`config.mk`:
```
export PLATFORM = asap7
export DESIGN_NAME = rpsc_interlock_conditioner_flat
export DESIGN_NICKNAME = d
export VERILOG_FILES = /design/src/rtl/rpsc_pkg.sv /design/src/rtl/rpsc_interlock_conditioner_if.sv /design/src/rtl/rpsc_debounce.sv /design/src/rtl/rpsc_interlock_conditioner.sv /design/src/flat_wrapper.sv
export SDC_FILE = /design/constraint.sdc
export NUM_CORES = 1
export LEC_CHECK = 0
export BUFFER_PORTS_ARGS = -buffer_cell BUFx2_ASAP7_75t_R
export CORE_MARGIN = 1
export CORE_UTILIZATION = 65
export CORNER = TC
export CTS_CLUSTER_SIZE = 8
export DETAILED_ROUTE_END_ITERATION = 10
export GPL_TIMING_DRIVEN = 1
export PLACE_DENSITY = 0.85
export SLEW_MARGIN = 15
export SYNTH_ARGS = -nofsm -noshare
export SYNTH_HDL_FRONTEND = slang
export SYNTH_HIERARCHICAL = 1
export SYNTH_MINIMUM_KEEP_SIZE = 0
export SYNTH_SLANG_ARGS = --single-unit
export TNS_END_PERCENT = 50
```
`constraint.sdc`:
```
# times in ps, capacitances in fF
create_clock -name clk -period 600 [get_ports clk]
set_clock_uncertainty 10 [all_clocks]
set_input_delay 120 -clock clk [delete_from_list [all_inputs] [get_ports clk]]
set_output_delay 120 -clock clk [all_outputs]
set_load 2 [all_outputs]
```
`src/rtl/rpsc_pkg.sv`:
```
// Shared definitions for the RPSC interlock conditioner.
//   CLK_PERIOD_NS  : system clock period (1.28 us), shared with the 2 s / 4 s timers
//   DEBOUNCE_10MS  : stable cycles that make up 10 ms at that clock
//   rpsc_ilk_state_t : global interlock state (NORMAL / TRIPPED)
//   id_width()     : width of a channel index, never less than 1 bit
package rpsc_pkg;

   localparam int CLK_PERIOD_NS = 1280;
   localparam int DEBOUNCE_10MS = 7813;

   typedef enum logic {ST_NORMAL, ST_TRIPPED} rpsc_ilk_state_t;

   function automatic int id_width(input int n);
      return (n > 1) ? $clog2(n) : 1;
   endfunction

endpackage

```
`src/rtl/rpsc_interlock_conditioner_if.sv`:
```
// Signal bundle between the field-contact side and the interlock conditioner.
//   raw_in, latch_mask, ack        : driven by the environment (master)
//   fault_out, any_fault, tripped,
//   first_fault_id/valid, trip_count,
//   state                          : driven by the conditioner (slave)
// There is no valid/ready handshake here: raw_in is asynchronous level
// data, latch_mask is quasi-static and ack is a synchronous pulse sampled
// on every clock edge (a held ack acts as one pulse per edge).
interface rpsc_interlock_conditioner_if #(parameter int N_CH = 8);
   import rpsc_pkg::*;

   localparam int ID_W = id_width(N_CH);

   logic [N_CH-1:0] raw_in;
   logic [N_CH-1:0] latch_mask;
   logic            ack;
   logic [N_CH-1:0] fault_out;
   logic            any_fault;
   logic            tripped;
   logic [ID_W-1:0] first_fault_id;
   logic            first_fault_valid;
   logic [15:0]     trip_count;
   rpsc_ilk_state_t state;

   modport master (
      output raw_in, latch_mask, ack,
      input  fault_out, any_fault, tripped, first_fault_id,
             first_fault_valid, trip_count, state
   );

   modport slave (
      input  raw_in, latch_mask, ack,
      output fault_out, any_fault, tripped, first_fault_id,
             first_fault_valid, trip_count, state
   );

endinterface

```
`src/rtl/rpsc_debounce.sv`:
```
// One interlock channel: 2-flop synchroniser followed by a stable-time
// debounce. The level is accepted only after sync_q has differed from the
// debounced value for DEBOUNCE_CYCLES consecutive edges.
//   clk, reset : clock, asynchronous active-high reset
//   raw        : asynchronous contact input (1 = fault)
//   deb        : debounced level (registered)
//   deb_nxt    : value deb takes on the coming edge, so the top can react
//                on the same edge the level is accepted
module rpsc_debounce
   import rpsc_pkg::*;
#(
   parameter int DEBOUNCE_CYCLES = DEBOUNCE_10MS,
   parameter int CNT_W           = 13
) (
   input  logic clk,
   input  logic reset,
   input  logic raw,
   output logic deb,
   output logic deb_nxt
);

   localparam logic [CNT_W-1:0] LAST = CNT_W'(DEBOUNCE_CYCLES - 1);

   logic             meta;
   logic             sync_q;
   logic [CNT_W-1:0] cnt;
   logic [CNT_W-1:0] cnt_nxt;

   // Any sample equal to deb restarts the count, so glitches are rejected.
   always_comb begin
      deb_nxt = deb;
      cnt_nxt = '0;
      if (sync_q != deb) begin
         if (cnt == LAST) begin
            deb_nxt = sync_q;
         end else begin
            cnt_nxt = cnt + CNT_W'(1);
         end
      end
   end

   always_ff @(posedge clk or posedge reset) begin
      if (reset) begin
         meta   <= 1'b0;
         sync_q <= 1'b0;
         deb    <= 1'b0;
         cnt    <= '0;
      end else begin
         meta   <= raw;
         sync_q <= meta;
         deb    <= deb_nxt;
         cnt    <= cnt_nxt;
      end
   end

endmodule

```
`src/rtl/rpsc_interlock_conditioner.sv`:
```
// Input conditioner in front of the card-2 interlock logic. Each channel is
// synchronised and debounced, optionally latched until an operator ack, and
// a global NORMAL/TRIPPED state records the first channel to fault.
//   clk, reset : 1.28 us clock, asynchronous active-high reset
//   bus        : rpsc_interlock_conditioner_if.slave (inputs raw_in,
//                latch_mask, ack; outputs fault_out, any_fault, tripped,
//                first_fault_id, first_fault_valid, trip_count, state)
// Build option: define RPSC_TRIP_COUNT_EN to build the saturating 16-bit
// trip counter; otherwise trip_count is tied to zero.
module rpsc_interlock_conditioner
   import rpsc_pkg::*;
#(
   parameter int N_CH            = 8,
   parameter int DEBOUNCE_CYCLES = DEBOUNCE_10MS,
   parameter int CNT_W           = 13
) (
   input logic                          clk,
   input logic                          reset,
   rpsc_interlock_conditioner_if.slave  bus
);

   localparam int ID_W = id_width(N_CH);

   logic [N_CH-1:0] deb;
   logic [N_CH-1:0] deb_nxt;
   logic [N_CH-1:0] rise;
   logic [N_CH-1:0] lat;
   logic [N_CH-1:0] lat_nxt;
   logic [N_CH-1:0] fault_nxt;
   logic [N_CH-1:0] fault;

   rpsc_ilk_state_t state;
   rpsc_ilk_state_t state_nxt;
   logic [ID_W-1:0] ff_id;
   logic [ID_W-1:0] ff_id_nxt;
   logic            ff_valid;
   logic            ff_valid_nxt;

   for (genvar i = 0; i < N_CH; i++) begin : g_ch
      rpsc_debounce #(
         .DEBOUNCE_CYCLES (DEBOUNCE_CYCLES),
         .CNT_W           (CNT_W)
      ) u_debounce (
         .clk     (clk),
         .reset   (reset),
         .raw     (bus.raw_in[i]),
         .deb     (deb[i]),
         .deb_nxt (deb_nxt[i])
      );
   end

   assign rise = deb_nxt & ~deb;

   // Set wins over ack: an active masked channel re-latches on the same edge.
   assign lat_nxt   = (deb & bus.latch_mask) | (lat & ~({N_CH{bus.ack}} & ~deb));
   // Leaving TRIPPED looks at the fault vector after this edge, so an ack that
   // clears the last latch also returns to NORMAL on that same edge.
   assign fault_nxt = deb_nxt | (lat_nxt & bus.latch_mask);
   assign fault     = deb | (lat & bus.latch_mask);

   always_comb begin
      state_nxt    = state;
      ff_id_nxt    = ff_id;
      ff_valid_nxt = ff_valid;
      case (state)
         ST_NORMAL: begin
            if (|rise) begin
               state_nxt    = ST_TRIPPED;
               ff_valid_nxt = 1'b1;
               // Descending scan so the lowest rising index is the one kept.
               for (int i = N_CH - 1; i >= 0; i--) begin
                  if (rise[i]) ff_id_nxt = ID_W'(i);
               end
            end
         end
         ST_TRIPPED: begin
            if (fault_nxt == '0) begin
               state_nxt    = ST_NORMAL;
               ff_valid_nxt = 1'b0;
               ff_id_nxt    = '0;
            end
         end
         default: state_nxt = ST_NORMAL;
      endcase
   end

   always_ff @(posedge clk or posedge reset) begin
      if (reset) begin
         lat      <= '0;
         state    <= ST_NORMAL;
         ff_id    <= '0;
         ff_valid <= 1'b0;
      end else begin
         lat      <= lat_nxt;
         state    <= state_nxt;
         ff_id    <= ff_id_nxt;
         ff_valid <= ff_valid_nxt;
      end
   end

`ifdef RPSC_TRIP_COUNT_EN
   logic [15:0] trip_cnt;
   logic        trip_evt;

   assign trip_evt = (state == ST_NORMAL) && (|rise);

   always_ff @(posedge clk or posedge reset) begin
      if (reset) begin
         trip_cnt <= 16'd0;
      end else if (trip_evt && (trip_cnt != 16'hFFFF)) begin
         trip_cnt <= trip_cnt + 16'd1;
      end
   end

   assign bus.trip_count = trip_cnt;
`else
   assign bus.trip_count = 16'd0;
`endif

   assign bus.fault_out         = fault;
   assign bus.any_fault         = |fault;
   assign bus.tripped           = (state == ST_TRIPPED);
   assign bus.first_fault_id    = ff_id;
   assign bus.first_fault_valid = ff_valid;
   assign bus.state             = state;

endmodule

```
`src/flat_wrapper.sv`:
```
// flat-port wrapper written by rule: the top's interface ports become plain ports
module rpsc_interlock_conditioner_flat import rpsc_pkg::*;
#(
   parameter int N_CH            = 8,
   parameter int DEBOUNCE_CYCLES = DEBOUNCE_10MS,
   parameter int CNT_W           = 13
)
  (clk, reset, bus_raw_in, bus_latch_mask, bus_ack, bus_fault_out, bus_any_fault, bus_tripped, bus_first_fault_id, bus_first_fault_valid, bus_trip_count, bus_state);
  rpsc_interlock_conditioner_if #(.N_CH(N_CH)) bus_i ();
  input logic clk;
  input logic reset;
  input wire logic [$bits(bus_i.raw_in)-1:0] bus_raw_in;
  input wire logic [$bits(bus_i.latch_mask)-1:0] bus_latch_mask;
  input wire logic [$bits(bus_i.ack)-1:0] bus_ack;
  output wire logic [$bits(bus_i.fault_out)-1:0] bus_fault_out;
  output wire logic [$bits(bus_i.any_fault)-1:0] bus_any_fault;
  output wire logic [$bits(bus_i.tripped)-1:0] bus_tripped;
  output wire logic [$bits(bus_i.first_fault_id)-1:0] bus_first_fault_id;
  output wire logic [$bits(bus_i.first_fault_valid)-1:0] bus_first_fault_valid;
  output wire logic [$bits(bus_i.trip_count)-1:0] bus_trip_count;
  output wire logic [$bits(bus_i.state)-1:0] bus_state;
  assign bus_i.raw_in = bus_raw_in;
  assign bus_i.latch_mask = bus_latch_mask;
  assign bus_i.ack = bus_ack;
  assign bus_fault_out = bus_i.fault_out;
  assign bus_any_fault = bus_i.any_fault;
  assign bus_tripped = bus_i.tripped;
  assign bus_first_fault_id = bus_i.first_fault_id;
  assign bus_first_fault_valid = bus_i.first_fault_valid;
  assign bus_trip_count = bus_i.trip_count;
  assign bus_state = bus_i.state;
  rpsc_interlock_conditioner #(.N_CH(N_CH), .DEBOUNCE_CYCLES(DEBOUNCE_CYCLES), .CNT_W(CNT_W)) u_core (.clk(clk), .reset(reset), .bus(bus_i));
endmodule
```
==> run_results.csv, run 1 <==
group,metric,value,unit
power,swShare,27.0,%
setup_path,crit_path_top_delay_cell,"DFFASRHQNx1",
logic_synthesis,ys_warn_count,41,
setup_path,start_kind,"flip-flop",
power,p_leak,82.7,nW
clock_network,post-cts-setup-buffers,0,
setup_path,crit_chain,"INVx1 -> AO21x1 -> OR4x1 -> OR5x1 -> BUFx2",
final_layout,diodes,0,
timing,hold_viol,0,
logic_synthesis,synth_comb_area_leader,"simple AND/OR/NAND/NOR gates",
timing,tightest_slew,140,ps
final_layout,area_delta_synth_final,13.7,%
power,ir_drop,2.27,mV
logic_synthesis,synth-seq-cells,141,
setup_path,crit_arrival,315,ps
routing,via_count,6585,
global_route,gr-usage-m2,23.1,%
global_route,first_global_vias,6277,
clock_network,cts_root_buffer,"BUFx4",
logic_synthesis,synthCells,666,
clock_network,htreeDepth,4,
clock_network,cts_sinks,141,
global_route,grt_max_degree,17,
routing,drtIter0Drc,187,
logic_synthesis,yosys.area_share.simple,25.9,%
timing,setup_violations,0,
routing,drc_errors,0,
global_route,grt_pass1_wl,2910,um
timing,post-route-period-util,74.2,%
floorplanning,num_rows,46,
routing,first_pass_iters,4,
timing,rsz0062_at_grt,"no",
final_layout,fin_area,118,um^2
logic_synthesis,synth_top_cell_by_area,"DFFASRHQNx1",
setup_path,crit_required,470,ps
logic_synthesis,synth.yosys.seq_area_share,51.7,%
final_layout,drive_gt1_share,24.6,%
logic_synthesis,synth_area,103,um^2
global_route,busiest_layer,"M2",
floorplanning,ios,50,
clock_network,clk_latency,84,ps
placed_design,port_buffers,33,
power,internal-power,364,uW
timing,slew_headroom,56.4,%
logic_synthesis,synth_top_area_share,51.7,%
power,pwr-share-seq,36.7,%
global_route,m4_usage,3.61,%
global_route,grt_usage,10.5,%
outcome,status,"finished clean",
timing,maxSlewViolCount,0,
clock_network,post_cts_resized,0,
routing,ant_nets,0,
clock_network,clockBufferDepth,2,
setup_path,cp-end-kind,"output port",
clock_network,cts_inserted_buffers,17,
run,cap_violations,0,
hold_path,holdCritPathClass,"in -> reg",
timing,min_period,445,ps
final_layout,fin_nets,857,
floorplanning,die_h,14.6,um
floorplanning,die_x,14.6,um
routing,wl_per_cell,1.88,um
logic_synthesis,yosysUniqueCellTypes,31,
logic_synthesis,synth.avg_cell_area,0.155,um^2
floorplanning,core-area,156,um^2
power,switching_power,134,uW
timing,fin_setup_tns,0,ps
power,comb_power_share,7.0,%
power,powerDensity,4240,nW/um^2
final_layout,fillCellCount,767,
clock_network,clk_pin_slew,15,ps
routing,routed_via_density,6.99,
routing,drt-total-wl,1770,um
setup_path,ff2ff_path_depth,8,
logic_synthesis,synth_xor_area_share,4.96,%
floorplanning,die_area,213,um^2
placed_design,gp_congestion,0.590,
global_route,grt_remaining_overflow,0,
placed_design,placed_area,112,um^2
clock_network,cts_tree,"built",
hold_path,holdPathStages,1,
setup_path,slowest_delay,67,ps
setup_path,critPathKind,"reg -> out",
floorplanning,start_util,66.2,%
logic_synthesis,synthAdderAreaFrac,0,%
logic_synthesis,synth-compound-area-share,11.9,%
timing,whs,27.9,ps
timing,fmax,2250,MHz
placed_design,dp_hpwl,1320,um
clock_network,cts_hold_buf,0,
power,p_clk_share,56.4,%
setup_path,critPathMaxFanout,4,
global_route,grtUsagem3,21.7,%
logic_synthesis,netlist_top_cells_area,"DFFASRHQNx1 (52%), NAND2x1 (5.7%), AND3x1 (4.7%), XOR2x2 (3.7%), OAI21x1 (3.6%)",
[cell type report]
class                   count  area (um^2)  area share [%]
flip-flops and latches    141         53.5            45.5
inverters                  56         2.46            2.10
clock buffers              29         5.28            4.49
clock inverters             2        0.175           0.149
repair buffers             33         2.41            2.05
well taps                  92         2.68            2.28
multi-input cells         432         44.2            37.6
tie cells                 157         6.87            5.84
[logic make-up (layout without fill, tap and decap cells)]
family,after synthesis,after routing
DFF,141,141
other,10,157
xor gates and xnor gates,32,32
and+or+nand+nor,289,289
buffers and inverters,83,120
AOI/OAI and AO/OA,111,111
[final timing paths]
| kind | slack, ps | startpoint | to |
|---|---|---|---|
| worst min register to register | 34 | u_core/g_ch[4].u_debounce/meta | u_core/g_ch[4].u_debounce/sync_q |
| worst min-delay path | 28 | bus_raw_in[2] | u_core/g_ch[2].u_debounce/meta |
| worst max-delay path | 155 | u_core/g_ch[6].u_debounce/deb | bus_any_fault |
| max in group asynchronous | 461 | reset | u_core/g_ch[5].u_debounce/cnt[1] |
| min in group asynchronous | 76 | reset | u_core/lat[6] |
| worst max register to register | 230 | u_core/g_ch[4].u_debounce/cnt[0] | u_core/bus.first_fault_id[2] |
[layer usage]
| metal | wire (um) | vias to the layer above |
|---|---|---|
| M7 | 0 | - |
| M5 | 55 | 0 |
| M6 | 0 | 0 |
| M1 | - | 2454 |
| M2 | 594 | 3674 |
| M3 | 929 | 410 |
| M4 | 189 | 47 |
[through the flow]
step	setup slack, ps	utilization (%)	cells	total power, mW
3_3_place_gp	191	71.7	911	0.219
5_1_grt	142	75.2	942	0.511
3_5_place_dp	191	71.7	911	0.220
4_1_cts	148	75.2	942	0.499
2_1_floorplan	232	-	813	0.219
6_report	155	75.2	942	0.498
[cell usage in the layout, fill, tap and decap left out]
cell type | netlist | routed
DFFASRHQNx1 | 141 | 141
TIEHIx1 | 9 | 141
NAND2x1 | 67 | 67
AND3x1 | 56 | 56
INVx1 | 55 | 55
BUFx2 | 17 | 36
AND2x2 | 34 | 34
OAI21x1 | 32 | 32
OR4x1 | 29 | 29
OR3x1 | 28 | 28
OA21x2 | 26 | 26
OR2x2 | 24 | 24
XOR2x2 | 24 | 24
BUFx10 | 0 | 20
OR5x1 | 18 | 18
AO21x1 | 18 | 18
AOI21x1 | 17 | 17
NOR2x1 | 16 | 16
TIELOx1 | 1 | 16
OA211x2 | 10 | 10
OR4x2 | 8 | 8
XNOR2x2 | 8 | 8
AND3x2 | 8 | 8
BUFx8 | 0 | 5
INVx4 | 0 | 2
AO22x1 | 2 | 2
AO221x1 | 2 | 2
OAI22x1 | 2 | 2
BUFx4 | 0 | 1
INVx2 | 1 | 1
AO22x2 | 1 | 1
NOR3x2 | 1 | 1
AOI221x1 | 1 | 1
[critical path: cells and delay by family, from the launching register on]
family	cells	cell delay (ps)
AND/OR/NAND/NOR	2	89
flip-flops	1	67
AO/OA/AOI/OAI	1	28
buffers and inverters	2	47
[cell usage after synthesis, drive strengths merged]
cell type,n
AO221,2
OR5,18
AO22,3
NAND2,67
XOR2,24
AOI21,17
AND3,64
AOI221,1
OA21,26
OR2,24
NOR3,1
OAI21,32
OA211,10
OR4,37
TIEHI,9
TIELO,1
DFFASRHQN,141
OAI22,2
NOR2,16
AND2,34
AO21,18
BUF,27
XNOR2,8
INV,56
OR3,28
[state kept, by name, indices dropped and copies added (netlist names)]
name / flops
u_core/bus.state: 1
u_core/bus.first_fault_id: 3
u_core/g_ch.u_debounce/cnt: 104
u_core/lat: 8
u_core/g_ch.u_debounce/deb: 8
u_core/g_ch.u_debounce/meta: 8
u_core/bus.first_fault_valid: 1
u_core/g_ch.u_debounce/sync_q: 8
[power groups by stage]
stage          clock, mW  combinational [mW]  sequential [mW]
2_1_floorplan          0              0.0356            0.183
3_3_place_gp           0              0.0334            0.186
3_5_place_dp           0              0.0341            0.186
4_1_cts            0.282              0.0342            0.183
5_1_grt            0.291              0.0371            0.183
6_report           0.281              0.0347            0.183
Note: power is estimated with default switching activity, not from simulation.
==> run 2, diff against run 1 <==
ABC_AREA = 1   (was default)
CORE_UTILIZATION = 56   (was 65)
PLACE_DENSITY = 0.78   (was 0.85)
clock period = 370 ps   (was 600 ps; I/O delays follow)
==> run 2 against run 1 <==
Effect of this change:
- sequential cell count unchanged
- worst hold slack got worse by 18 ps
- clock power up 54%
- highest routed layer unchanged
- first-iteration DRC count fell by 26%
- critical path depth increased by 1
- synthesized area rose by 25%
- cell count grew 31%
- cell area rose by 27%
- non-clock buffer count is 63 higher
- routed wire length up 11%
==> run_results.csv, run 2 <==
group,metric,value,unit
final_layout,largest_reg_flops,104,
placed_design,port_buffers,33,
timing,fin_setup_tns,0,ps
power,p_leak,108,nW
logic_synthesis,netlist_top_cells_area,"DFFASRHQNx1 (41%), NOR2x2 (6.3%), NAND2x1 (6.2%), OAI21x1 (5.2%), NAND2x2 (4.6%)",
run,cap_violations,0,
placed_design,dp_hpwl,1550,um
clock_network,cts_inserted_buffers,17,
global_route,grt_usage,8.54,%
routing,ant_nets,0,
floorplanning,start_util,57.5,%
setup_path,critPathKind,"reg -> out",
logic_synthesis,synth-seq-cells,141,
setup_path,crit_chain,"INVx2 -> AOI21x1 -> INVx1 -> OR4x1 -> OR4x1 -> BUFx3",
logic_synthesis,synth.avg_cell_area,0.148,um^2
power,powerDensity,5260,nW/um^2
clock_network,cts_tree,"built",
logic_synthesis,ys_warn_count,41,
logic_synthesis,synthArstFlopShare,100,%
timing,hold_viol,0,
final_layout,fin_nets,1127,
global_route,gr-usage-m2,20.5,%
setup_path,startpoint,"u_core/g_ch[4].u_debounce/deb",
routing,drtIter0Drc,139,
routing,first_pass_iters,3,
floorplanning,ios,50,
global_route,grt_max_degree,17,
logic_synthesis,synthCells,872,
outcome,status,"finished clean",
routing,drc_errors,0,
timing,min_period,367,ps
hold_path,hp-start,"bus_latch_mask[3]",
final_layout,final_core_util,66.5,%
logic_synthesis,synth_top_cell_by_area,"DFFASRHQNx1",
timing,maxSlewViolCount,0,
global_route,grt_pass1_wl,3360,um
clock_network,htreeDepth,4,
setup_path,start_kind,"flip-flop",
placed_design,dp_cells,1174,
logic_synthesis,synth.yosys.seq_area_share,41.4,%
setup_path,critPathMaxFanout,2,
logic_synthesis,yosysUniqueCellTypes,30,
routing,via_count,7722,
timing,setup_violations,0,
clock_network,cts_sinks,141,
final_layout,mostFrequentLayoutCells,"DFFASRHQNx1 (141), TIEHIx1 (141), INVx1 (118)",
setup_path,crit_arrival,283,ps
global_route,busiest_layer,"M2",
final_layout,fin_cells,1231,
timing,tightest_slew,142,ps
routing,wl_per_cell,1.60,um
global_route,grt_remaining_overflow,0,
hold_path,holdCritPathClass,"in -> reg",
setup_path,cp-end-kind,"output port",
logic_synthesis,yosysMostFrequentCell,"DFFASRHQNx1",
global_route,first_global_vias,7261,
placed_design,gp_congestion,0.554,
final_layout,diodes,0,
floorplanning,core-area,225,um^2
setup_path,crit_required,286,ps
setup_path,worst-path-buf-inv,3,
clock_network,clk_latency,85,ps
global_route,m4_usage,2.65,%
timing,fmax,2730,MHz
floorplanning,die_h,17.2,um
floorplanning,die_x,17.2,um
routing,routed_via_density,6.27,
global_route,grtUsagem3,16.6,%
clock_network,clk_pin_slew,15,ps
final_layout,regMostFlops,"u_core/g_ch.u_debounce/cnt",
final_layout,area_delta_synth_final,15.6,%
logic_synthesis,synth_top_area_share,41.4,%
setup_path,crit_path_top_delay_cell,"DFFASRHQNx1",
floorplanning,num_rows,55,
timing,rsz0062_at_grt,"yes",
setup_path,cp_top_family,"simple AND/OR/NAND/NOR gates",
clock_network,clockBufferDepth,2,
power,ir_drop,3.94,mV
clock_network,cts_root_buffer,"BUFx4",
logic_synthesis,synthFlopType,"DFFASRHQNx1",
setup_path,reg2reg_from,"u_core/g_ch[5].u_debounce/cnt[5]",
setup_path,slowest_delay,63,ps
floorplanning,die_area,295,um^2
timing,slew_headroom,55.6,%
logic_synthesis,synth_area,129,um^2
timing,post-route-period-util,99.1,%
setup_path,crit_top_cell,"OR4x1",
logic_synthesis,ys_top_cells_by_count,"DFFASRHQNx1 (141), INVx1 (125), NAND2x1 (92)",
routing,drt-total-wl,1970,um
final_layout,drive_gt1_share,31.1,%
==> run 2: layout make-up <==
type | instances | area, um^2
tie cells | 157 | 6.87
clock inverters | 11 | 1.18
inverters | 150 | 7.28
well taps | 110 | 3.21
multi-input cells | 545 | 65.4
flip-flops and latches | 141 | 53.5
repair buffers | 96 | 7.70
clock buffers | 21 | 4.13
fillers | 1105 | 75.3
==> run 2: final timing paths <==
path	endpoint	slack, ps	depth (start not counted)
hold / removal	u_core/lat[3]	9	2
max in group asynchronous	u_core/g_ch[7].u_debounce/cnt[7]	274	2
hold reg to reg	u_core/g_ch[2].u_debounce/sync_q	34	1
min in group asynchronous	u_core/g_ch[2].u_debounce/cnt[12]	32	2
setup reg to reg	u_core/bus.first_fault_id[0]	29	12
setup / recovery	bus_any_fault	3	6
==> run 2: cells by family (layout without fill, tap and decap cells) <==
logic type                count (synthesis)  count (layout)  synth area share, %
and+or+nand+nor                         394             394                 36.0
buffers and inverters                   176             278                 7.54
DFF                                     141             141                 41.4
AOI/OAI and AO/OA                       135             135                 12.6
xor gates and xnor gates                 16              16                 2.08
other                                    10             157                0.339
==> run 2: stage by stage <==
step	area (um^2)	setup WS, ps	total power, mW	hold slack [ps]
detailed placement	142	33.0	0.355	37.0
floorplan	135	39.8	0.347	36.6
global route	149	-8.32	0.809	2.40
CTS	149	0.270	0.789	6.34
finish	149	3.34	0.784	9.43
global placement	142	37.3	0.355	36.7
==> run 2: what timing repair did <==
| item | 4_1_cts | 5_1_grt |
|---|---|---|
| pin swaps | 1 | 1 |
| gates resized for setup | 7 | 1 |
| endpoints found under the setup margin | 1 | 1 |
| setup buffers | 7 | 2 |
| hold buffers | 16 | 0 |
| endpoints found under the hold margin | 8 | 0 |
==> run 2: worst register-to-register path, delay by kind of cell (launching register included) <==
family | cells | stage delay, ps
and+or+nand+nor | 9 | 164
DFF | 1 | 77
AOI/OAI and AO/OA | 3 | 83
==> run 2: power breakdown <==
part	switching (mW)	total [mW]	internal [mW]
clock	0.188	0.432	0.244
sequential	0.00818	0.285	0.277
combinational	0.0479	0.0671	0.0191
==> run 2: routing by layer <==
layer	vias up	wire length (um)	share of wire (%)
M6	0	0	0
M2	4338	776	39
M4	44	160	8.1
M1	3004	-	-
M3	336	983	50
M5	0	52	2.6
M7	-	0	0
